### src/rtl/store_buffer.sv
// store_buffer: in-order FIFO of committed stores with byte-lane alignment, load forwarding and a valid/ready drain port.
// Define STORE_BUFFER_COALESCE_EN to merge a store into the youngest entry when both hit the same word.
module store_buffer #(
    parameter int DEPTH = 4
) (
    input  logic        clk,
    input  logic        rst,
    input  logic        capture_store,
    input  logic [31:0] store_addr,
    input  logic [31:0] store_data,
    input  logic [3:0]  store_byte_en,
    output logic        sb_full,
    input  logic        load_request,
    input  logic [31:0] load_addr,
    output logic        forward_valid,
    output logic [31:0] forward_data,
    output logic        forward_stall,
    input  logic        flush,
    output logic        flush_done,
    output logic        misaligned_store,
    output logic        mem_wr_valid,
    output logic [31:0] mem_wr_addr,
    output logic [31:0] mem_wr_data,
    output logic [3:0]  mem_wr_byte_en,
    input  logic        mem_wr_ready,
    output logic        sb_empty
);
    localparam int PTR_W = $clog2(DEPTH);
    localparam int CW = PTR_W + 1;
    typedef enum logic {IDLE, WRITE} state_t;
    state_t state, state_nxt;
    logic [29:0] e_word [DEPTH];
    logic [31:0] e_data [DEPTH];
    logic [3:0]  e_be [DEPTH];
    logic [PTR_W-1:0] head, tail, idx;
    logic [CW-1:0] count;
    logic [3:0] be_al;
    logic [31:0] data_al, hit_data;
    logic enq, deq, hit, hit_full, unused_ok;
    assign be_al = store_byte_en << store_addr[1:0];
    assign data_al = store_data << {store_addr[1:0], 3'b000};
    assign sb_full = count == CW'(DEPTH);
    assign sb_empty = count == '0;
    assign flush_done = flush && sb_empty;
    assign deq = mem_wr_valid && mem_wr_ready;
    assign unused_ok = ^load_addr[1:0];
`ifdef STORE_BUFFER_COALESCE_EN
    logic merge;
    logic [PTR_W-1:0] last;
    logic [31:0] lane_mask;
    assign last = tail - PTR_W'(1);
    // The head being presented must stay stable, so it is never a merge target
    assign merge = capture_store && |store_byte_en && !sb_empty && e_word[last] == store_addr[31:2]
                   && !(state == WRITE && last == head);
    assign enq = capture_store && |store_byte_en && !sb_full && !merge;
    always_comb begin
        lane_mask = '0;
        for (int j = 0; j < 4; j++) lane_mask[8*j +: 8] = {8{be_al[j]}};
    end
`else
    assign enq = capture_store && |store_byte_en && !sb_full;
`endif
    always_ff @(posedge clk or negedge rst) begin
        if (!rst) begin
            state <= IDLE;
            head <= '0;
            tail <= '0;
            count <= '0;
            misaligned_store <= 1'b0;
            for (int i = 0; i < DEPTH; i++) begin
                e_word[i] <= '0;
                e_data[i] <= '0;
                e_be[i] <= '0;
            end
        end else begin
            state <= state_nxt;
            misaligned_store <= capture_store && store_byte_en == 4'b0000;
            count <= count + CW'(enq) - CW'(deq);
            if (deq) head <= head + PTR_W'(1);
            if (enq) begin
                e_word[tail] <= store_addr[31:2];
                e_data[tail] <= data_al;
                e_be[tail] <= be_al;
                tail <= tail + PTR_W'(1);
            end
`ifdef STORE_BUFFER_COALESCE_EN
            if (merge) begin
                e_be[last] <= e_be[last] | be_al;
                e_data[last] <= (e_data[last] & ~lane_mask) | (data_al & lane_mask);
            end
`endif
        end
    end
    always_comb begin
        state_nxt = state;
        mem_wr_valid = 1'b0;
        mem_wr_addr = '0;
        mem_wr_data = '0;
        mem_wr_byte_en = '0;
        if (state == IDLE) begin
            state_nxt = sb_empty ? IDLE : WRITE;
        end else begin
            mem_wr_valid = 1'b1;
            mem_wr_addr = {e_word[head], 2'b00};
            mem_wr_data = e_data[head];
            mem_wr_byte_en = e_be[head];
            state_nxt = (!mem_wr_ready || count > CW'(1)) ? WRITE : IDLE;
        end
    end
    // Walk oldest to youngest so the last hit is the youngest matching entry
    always_comb begin
        hit = 1'b0;
        hit_full = 1'b0;
        hit_data = '0;
        idx = '0;
        for (int i = 0; i < DEPTH; i++) begin
            idx = head + PTR_W'(i);
            if (CW'(i) < count && e_word[idx] == load_addr[31:2]) begin
                hit = 1'b1;
                hit_full = e_be[idx] == 4'hF;
                hit_data = e_data[idx];
            end
        end
    end
    assign forward_valid = load_request && hit && hit_full;
    assign forward_stall = load_request && hit && !hit_full;
    assign forward_data = forward_valid ? hit_data : '0;
endmodule

### config.mk
export PLATFORM = asap7
export DESIGN_NAME = store_buffer
export DESIGN_NICKNAME = d
export VERILOG_FILES = /design/src/rtl/store_buffer.sv
export SDC_FILE = /design/constraint.sdc
export NUM_CORES = 1
export LEC_CHECK = 0
export ABC_AREA = 1
export BUFFER_PORTS_ARGS = -buffer_cell BUFx4_ASAP7_75t_R
export CAP_MARGIN = 20
export CORE_MARGIN = 1.2
export CORE_UTILIZATION = 40
export CORNER = TC
export DETAILED_ROUTE_END_ITERATION = 10
export PLACE_DENSITY = 0.61
export SYNTH_ARGS = -nofsm -noshare
export SYNTH_HDL_FRONTEND = slang
export SYNTH_SLANG_ARGS = --single-unit
### constraint.sdc
# times in ps, capacitances in fF
create_clock -name clk -period 705 [get_ports clk]
set_clock_uncertainty 15 [all_clocks]
set_input_delay 141 -clock clk [delete_from_list [all_inputs] [get_ports clk]]
set_output_delay 141 -clock clk [all_outputs]
set_load 0.5 [all_outputs]
==> flow_metrics.tcl, run 1 <==
set metrics [dict create \
    cts.reportedPaths.clkPinSlew_ps 16 \
    critPathCaptureType "primary output" \
    reg2reg_slack_ps 246 \
    syn_area_um2 435 \
    fin_ws_ps -96.0 \
    leakagePower_nw 370 \
    startpoint_type "flip-flop" \
    wl_per_cell_um 2.63 \
    cts_made_buffers 19 \
    clk-insertion-delay-late_ps 97 \
    fin_nets 4416 \
    synth-async-reset-ratio 1.00 \
    vias_per_cell 7.40 \
    cts-root-buf "BUFx8" \
    post-route-util 0.463 \
    wl_um 12200 \
    drt_first_pass_iters 4 \
    grt_pass1_vias 29937 \
    worst_pin_slew_ps 305 \
    fp.dieH_um 35.4 \
    violations "negative setup slack" \
    period_needed_ps 801 \
    vdd_drop_max_v 0.00627 \
    stdcell_area_um2 498 \
    critical_path_class "reg2out" \
    num_antenna_cells 0 \
    layout_commonest_cell "NOR2x1" \
    ys.warnings.count 1 \
    ant_nets 0 \
    tns_ps -2958 \
    syn-instance-count 3842 \
    layout_common_cells "755 x NOR2x1, 649 x NAND2x1, 531 x AO21x1" \
    outcome "finished, violations left" \
    overflow 0 \
    setup_viol 34 \
    grt_pass1_wl_um 17800 \
    via_count 34229 \
    tritoncts "done" \
    hpwl_um 9270 \
    slew_headroom 0.0480 \
    area_growth_pct 14.4 \
    preCtsSetupSlack_ps -1.06 \
    synth-main-ff-cell "DFFASRHQNx1" \
    drcViolationCount 0 \
    max_clock_freq_ghz 1.25 \
    grtUsageTotal 0.113 \
    avgSynthCellArea_um2 0.113 \
    core-area_um2 1070 \
    p_per_area_nw_per_um2 13300 \
    ys_types 34 \
    cp.arrival_ps 645 \
    clk_path_buf_depth 3 \
    rows 121 \
    top_level_ports 213 \
    numClockSinks 273 \
    die-width_um 35.4 \
    drive_above_1_share 0.227 \
    h-tree-depth 1 \
    grt_setup_unrepaired "true" \
    place_congestion 0.625 \
    dpl_cell_area_um2 477 \
    slew_viol_final 0 \
    initial_core_util 0.405 \
    hold_path_class "in2async" \
    drt_iter0_drc 668 \
    min_period_over_period 1.14 \
    port_buffers 208 \
    ys_ff_latch 273 \
    grt_max_degree 95 \
    dieArea_um2 1250 \
    maxCapViolCount 0 \
    cts_hold_buf 0 \
    path_max_fanout 17 \
    ys_seq_area_frac 0.238 \
    worstPathRequired_ps 549 \
    hold_violations 0 \
]
-- flip-flops by register name, indices dropped and copies added (netlist names) --
signal and cells:
count 3, misaligned_store 1, head 2, tail 2
state 1, e_be 16, e_data 128, e_word 120
-- metal layers --
layer	up-vias	global-route usage	routed length (um)
M7	-	0	0
M6	0	0	0
M5	0	0.0170	288
M4	172	0.0305	1270
M3	1810	0.238	6060
M2	19143	0.264	4540
M1	13104	-	-
-- per-stage QoR --
| step | hold WS (ps) | instances | total power [mW] |
|---|---|---|---|
| 3_5_place_dp | 63.6 | 4544 | 5.99 |
| 5_1_grt | 23.2 | 4625 | 6.87 |
| 2_1_floorplan | 61.2 | 4115 | 5.08 |
| 3_3_place_gp | 63.9 | 4544 | 5.97 |
| 4_1_cts | 29.4 | 4606 | 6.54 |
| 6_report | 26.9 | 4625 | 6.60 |
-- logic make-up (layout without fill, tap and decap cells) --
logic type	after synthesis	after routing	synth area share
and+or+nand+nor	2003	2003	0.423
AOI/OAI and AO/OA	1095	1095	0.261
buffers and inverters	443	650	0.0687
DFF	273	273	0.238
xor gates and xnor gates	25	25	0.00922
other	2	275	0.000201
adders and majority gates	1	1	0.000469
-- report_power, final --
part | switching (mW) | internal [mW]
clock | 0.186 | 0.203
combinational | 2.88 | 2.33
sequential | 0.268 | 0.736
total | 3.33 | 3.27
-- synthesized netlist by cell type (5+ instances only) --
master	instances	share of area
NOR2x1	760	0.15
NAND2x1	667	0.13
AO21x1	533	0.11
AND2x2	296	0.060
DFFASRHQNx1	273	0.24
OAI21x1	235	0.063
AOI21x1	224	0.060
BUFx2	224	0.038
INVx1	154	0.015
AND3x1	70	0.014
OA21x2	56	0.013
OR2x2	50	0.010
NAND3x1	46	0.017
BUFx3	45	0.0090
NOR3x1	44	0.016
OR3x1	34	0.0068
AOI211x1	33	0.013
NOR2x2	29	0.0097
XOR2x2	23	0.0085
BUFx6f	9	0.0030
AOI22x1	6	0.0020
BUFx4f	5	0.0013
-- timing repair --
item	in CTS	in global routing
endpoints found under the setup margin	34	34
pin swaps	13	10
setup buffers	19	17
resized for setup	139	33
gates cloned	9	2
-- path summary, 6_finish.rpt --
path / end / depth (start not counted) / start
setup / recovery: forward_data[17] / 21 / head[0]
hold / removal: e_data[30] / 1 / rst
setup reg to reg: e_data[72] / 7 / count[2]
hold reg to reg: e_data[57] / 2 / e_data[57]
max in group asynchronous: e_word[77] / 2 / rst
min in group clk: misaligned_store / 2 / capture_store
-- final cells by class --
cell class                      count  area, um^2
Timing Repair Buffer              459        54.9
Tap cell                          303        8.84
Fill cell                        5831         577
Sequential cell                   273         103
Multi-Input combinational cell   3124         303
Tie cell                          275        12.0
Inverter                          157        7.28
Clock buffer                       27        6.71
Clock inverter                      7        1.01
-- worst max-delay path, cell delays in order (launching register included) --
cell and delay (ps):
DFFASRHQNx1 65, BUFx6f 33, XNOR2x2 42, BUFx12f 24, BUFx6f 30, NAND2x1 13, INVx1 14, OAI21x1 11
NAND2x1 24, NOR2x1 20, NAND2x1 18, NOR2x1 13, NAND2x1 25, NOR2x1 23, OAI21x1 24, OAI21x1 21
NAND3x2 25, BUFx6f 23, BUFx6f 18, BUFx16f 21, NOR2x2 12, BUFx6f 19
No activity file was read; power rests on OpenSTA's default activity.
==> inputs of run 2 (changes only) <==
RECOVER_POWER = 25   (was not set)
==> run 2 against run 1 <==
The run ends with max-slew violations, negative setup slack unresolved. Die area did not move. Total power is essentially flat. First-iteration DRC count unchanged. Non-clock buffer count unchanged. Flip-flop and latch count is the same. Utilization is essentially flat. Critical endpoint unchanged. Largest power group unchanged. Clock power hardly changed. Via count unchanged. Sequential power hardly changed. Register-to-register slack is essentially flat. Worst hold slack better by 29 ps. Global-route usage stayed put.
==> flow_metrics.tcl, run 2 (synthesis gave the netlist of run 1 again) <==
set metrics [dict create \
    clkPwrFrac 0.059 \
    grt_pass1_vias 29937 \
    cts.reportedPaths.clkPinSlew_ps 16 \
    critical_path_class "reg2out" \
    core-area_um2 1070 \
    layout_common_cells "755 x NOR2x1, 649 x NAND2x1, 531 x AO21x1" \
    cts_hold_buf 0 \
    fin_ws_ps -96.0 \
    area_growth_pct 14.3 \
    wl_m2_um 4540 \
    top_level_ports 213 \
    clk-insertion-delay-late_ps 97 \
    slew_headroom -0.669 \
    fp.dieH_um 35.4 \
    grt_pass1_wl_um 17800 \
    grt_max_degree 95 \
    instances_no_fill 4625 \
    drt_iter0_drc 668 \
    num_antenna_cells 0 \
    place_congestion 0.625 \
    worst_path_most_repeated_cell "BUFx6f" \
    min_period_over_period 1.14 \
    largest_register_ffs 128 \
    grt_setup_unrepaired "true" \
    stdcell_area_um2 497 \
    cts-root-buf "BUFx8" \
    power_mw 6.60 \
    initial_core_util 0.405 \
    via_count 34229 \
    crit_path_cell_trace "BUFx6f -> XNOR2x2 -> BUFx12f -> BUFx6f -> NAND2x1 -> INVx1 -> OAI21x1 -> NAND2x1 -> NOR2x1 -> NAND2x1 -> NOR2x1 -> NAND2x1 -> NOR2x1 -> OAI21x1 -> OAI21x1 -> NAND3x2 -> BUFx6f -> BUFx6f -> BUFx16f -> NOR2x2 -> BUFx6f" \
    worst_pin_slew_ps 534 \
    slew_viol_final 167 \
    overflow 0 \
    drt_first_pass_iters 4 \
    whs_ps 56.3 \
    vdd_drop_max_v 0.00627 \
    wl_per_cell_um 2.63 \
    ant_nets 0 \
    cts_made_buffers 19 \
    clk_path_buf_depth 3 \
    critPathCaptureType "primary output" \
    critPathMaxStageDelay_ps 65 \
    vias_per_cell 7.40 \
    power_frac_comb 0.789 \
    swShare 0.505 \
    setup_viol 34 \
    path_max_fanout 17 \
    layout_commonest_cell "NOR2x1" \
    min_path_cells 2 \
    numClockSinks 273 \
    period_needed_ps 801 \
    cp.arrival_ps 645 \
    drive_above_1_share 0.227 \
    wl_um 12200 \
    dpl_cell_area_um2 477 \
    p_int_mw 3.27 \
    largest-register "e_data" \
    maxCapViolCount 0 \
    h-tree-depth 1 \
    rows 121 \
    violations "max-slew violations, negative setup slack" \
    p_switching_mw 3.33 \
    hpwl_um 9270 \
    leakagePower_nw 369 \
    wl_m3_um 6060 \
    outcome "finished, violations left" \
    max_clock_freq_ghz 1.25 \
    tritoncts "done" \
    die-width_um 35.4 \
    hold_violations 0 \
    highest_layer "M5" \
    fin_nets 4416 \
    wl_m4_um 1270 \
    p_per_area_nw_per_um2 13300 \
    top_regs "e_data: 128 flops, e_word: 120 flops, e_be: 16 flops" \
    r2r_cells 7 \
    p_seq_frac 0.152 \
    dieArea_um2 1250 \
    tns_ps -2958 \
    placedCellCount 4544 \
    port_buffers 208 \
    drcViolationCount 0 \
    startpoint_type "flip-flop" \
    hold_path_class "in2reg" \
    worstPathRequired_ps 549 \
    cp_slowest_cell "DFFASRHQNx1" \
    grtUsageTotal 0.113 \
]
run 2: cell types whose count changed in the layout (fill, tap and decap cells not counted):
cell / delta
BUFx2: +2
BUFx8: -1
BUFx6f: -1
run 2: path summary, 6_finish.rpt:
path                               start          endpoint  slack, ps
max                              head[0]  forward_data[17]        -96
min in group asynchronous            rst        e_data[30]         89
max in group asynchronous            rst        e_word[77]        301
max reg2reg                     count[2]        e_data[72]        246
min                        capture_store  misaligned_store         56
min reg2reg                   e_data[57]        e_data[57]         64
run 2: worst max-delay path, delay by kind of cell (launching register included):
kind / cells / cell delay, ps
buffers and inverters: 8 / 183
DFF: 1 / 65
xor gates and xnor gates: 1 / 42
AOI/OAI and AO/OA: 3 / 56
and+or+nand+nor: 9 / 173
run 2: power by group through the flow:
stage                     clock network, mW  registers, mW  logic (mW)
after global placement                    0           1.01        4.96
after floorplan                           0          0.963        4.12
after CTS                             0.394           1.00        5.15
after global routing                  0.409           1.02        5.44
after detailed placement                  0           1.01        4.98
final                                 0.389           1.00        5.21
run 2: repair_timing:
action	CTS	global route
pin swaps	13	10
setup buffers	19	17
gates resized for setup	139	33
gates cloned	9	2
setup endpoints to repair	34	34
run 2: final cells by class:
class / count / area [um^2]
flip-flops and latches: 273 / 103
tie cells: 275 / 12.0
inverters: 157 / 7.28
multi-input cells: 3124 / 303
fillers: 5832 / 577
clock inverters: 7 / 1.01
repair buffers: 459 / 54.7
well taps: 303 / 8.84
clock buffers: 27 / 6.71
run 2: metal layers:
metal,vias up,global-route usage
M1,13104,-
M2,19143,0.264
M3,1810,0.238
M4,172,0.0305
M5,0,0.0170
M6,0,0
M7,-,0
run 2: through the flow:
step,util,setup WS (ps)
after global placement,0.444,2.09
after global routing,0.463,-109
after CTS,0.460,-81.3
after floorplan,-,66.5
final,0.463,-96.0
after detailed placement,0.444,-1.06
==> inputs of run 3 (changes only) <==
CORE_UTILIZATION = 55   (was 40)
PLACE_DENSITY = 0.77   (was 0.61)
clock period = 1025 ps   (was 705 ps; I/O delays follow)
==> run 3 against run 2 <==
The run ends with max-slew violations unresolved. Cell count fell by 5.2%. Sequential power shrank 31%. Critical path depth decreased by 2. Non-clock buffer count decreased by 191. Design area is 5.6% lower. Die area down 26%. Global-route usage is 2.5 points higher. Worst setup slack better by 110 ps. Via count shrank 1.9%. Utilization increased by 14 points. Critical path type unchanged. Largest cell class unchanged. Largest power group unchanged.
==> flow_metrics.tcl, run 3 (synthesis gave the netlist of run 1 again) <==
set metrics [dict create \
    outcome "finished, violations left" \
    violations "max-slew violations" \
    startpoint_type "flip-flop" \
    num_antenna_cells 0 \
    hold_violations 0 \
    grt_setup_unrepaired "false" \
    cts_made_buffers 18 \
    min_period_over_period 0.988 \
    layout_common_cells "760 x NOR2x1, 666 x NAND2x1, 533 x AO21x1" \
    seq_area_um2 103 \
    p_per_area_nw_per_um2 8990 \
    top_level_ports 213 \
    via_count 33578 \
    grtUsagem3 0.295 \
    cts-root-buf "BUFx8" \
    maxCapViolCount 0 \
    period_needed_ps 1012 \
    die-width_um 30.5 \
    wl_um 11000 \
    slew_viol_final 110 \
    clk_path_buf_depth 3 \
    largest-register "e_data" \
    grtUsageTotal 0.139 \
    max_clock_freq_ghz 0.988 \
    n_fill_cell 4387 \
    hpwl_um 7950 \
    grt_pass1_vias 28978 \
    fin_nets 4224 \
    h-tree-depth 1 \
    hold_path_class "reg2reg" \
    vias_per_cell 7.66 \
    power_mw 4.22 \
    grt_util_m2 0.319 \
    cts_hold_buf 0 \
    busiest_layer "M2" \
    placedCellCount 4347 \
    critPathCaptureType "primary output" \
    ant_nets 0 \
    layout_commonest_cell "NOR2x1" \
    use_m4 0.0348 \
    core-area_um2 781 \
    drt_iter0_drc 660 \
    port_buffers 208 \
    drive_above_1_share 0.184 \
    place_congestion 0.651 \
    slew_headroom -0.254 \
    largest_register_ffs 128 \
    top_regs "e_data: 128 flops, e_word: 120 flops, e_be: 16 flops" \
    vdd_drop_max_v 0.00499 \
    rows 103 \
    cts.reportedPaths.clkPinSlew_ps 17 \
    tns_ps 0 \
    drcViolationCount 0 \
    overflow 0 \
    critical_path_class "reg2out" \
    leakagePower_nw 322 \
    path_max_fanout 74 \
    drt_first_pass_iters 4 \
    instances_no_fill 4386 \
    tritoncts "done" \
    wl_per_cell_um 2.51 \
    cp.arrival_ps 792 \
    multi_input_area_um2 302 \
    worst_pin_slew_ps 401 \
    fp.dieH_um 30.5 \
    clk-insertion-delay-late_ps 92 \
    grt_max_degree 159 \
    worstPathRequired_ps 805 \
    grt_pass1_wl_um 16500 \
    numClockSinks 273 \
    setup_viol 0 \
    reg2reg_slack_ps 461 \
    area_growth_pct 7.90 \
    dieArea_um2 932 \
    initial_core_util 0.557 \
]
run 3: per-stage QoR:
| stage | setup slack (ps) | hold slack (ps) | cell area [um^2] | utilization |
|---|---|---|---|---|
| floorplan | 259 | 61.2 | 447 | - |
| global placement | 127 | 64.0 | 460 | 0.589 |
| detailed placement | 123 | 63.8 | 460 | 0.589 |
| CTS | 22.2 | 64.1 | 467 | 0.598 |
| global route | 1.00 | 65.3 | 469 | 0.601 |
| finish | 12.7 | 64.1 | 469 | 0.601 |
run 3: final cells by class:
| type | instances | area share |
|---|---|---|
| sequential | 273 | 0.220 |
| multi-input combinational | 3124 | 0.643 |
| timing repair buffer | 268 | 0.0641 |
| inverter | 157 | 0.0150 |
| clock buffer | 25 | 0.0139 |
| tap | 258 | 0.0160 |
| tie | 275 | 0.0256 |
| clock inverter | 6 | 0.00224 |
run 3: path summary, 6_finish.rpt:
kind / cells past startpoint / start / to
worst min-delay path: 2 / e_data[49] / e_data[49]
min in group asynchronous: 1 / rst / e_word[92]
worst min register to register: 2 / e_data[49] / e_data[49]
max in group asynchronous: 3 / rst / e_word[102]
worst max-delay path: 19 / head[0] / forward_data[31]
worst max register to register: 10 / count[2] / e_word[114]
run 3: critical path, cell delays in order, from the launching register on:
cell and delay [ps]:
DFFASRHQNx1 65, BUFx6f 27, BUFx3 27, BUFx6f 36, NAND2x1 69, NAND2x1 24
NAND2x1 18, AOI21x1 19, NOR2x1 19, NOR2x1 14, NAND2x1 17, NOR2x1 22
NAND2x1 33, NOR3x1 24, NOR2x1 16, OAI21x1 22, NAND3x2 50, BUFx6f 43
NOR2x1 23, BUFx4 31
run 3: report_power, final:
group          internal, mW  switching, mW
combinational          1.39           1.89
sequential            0.506          0.180
clock                 0.135          0.122
total                  2.03           2.19
run 3: timing repair:
action                     4_1_cts  5_1_grt
setup buffers                    0        3
setup endpoints to repair        0       32
hold endpoints to repair         0        0
gates resized for setup          0        6
run 3: metal layers:
metal | vias to the layer above | wire length (um) | part of all wire
M7 | - | 0 | 0
M6 | 0 | 0 | 0
M5 | 0 | 314 | 0.029
M4 | 222 | 1440 | 0.13
M3 | 2258 | 5560 | 0.51
M2 | 18379 | 3670 | 0.33
M1 | 12719 | - | -
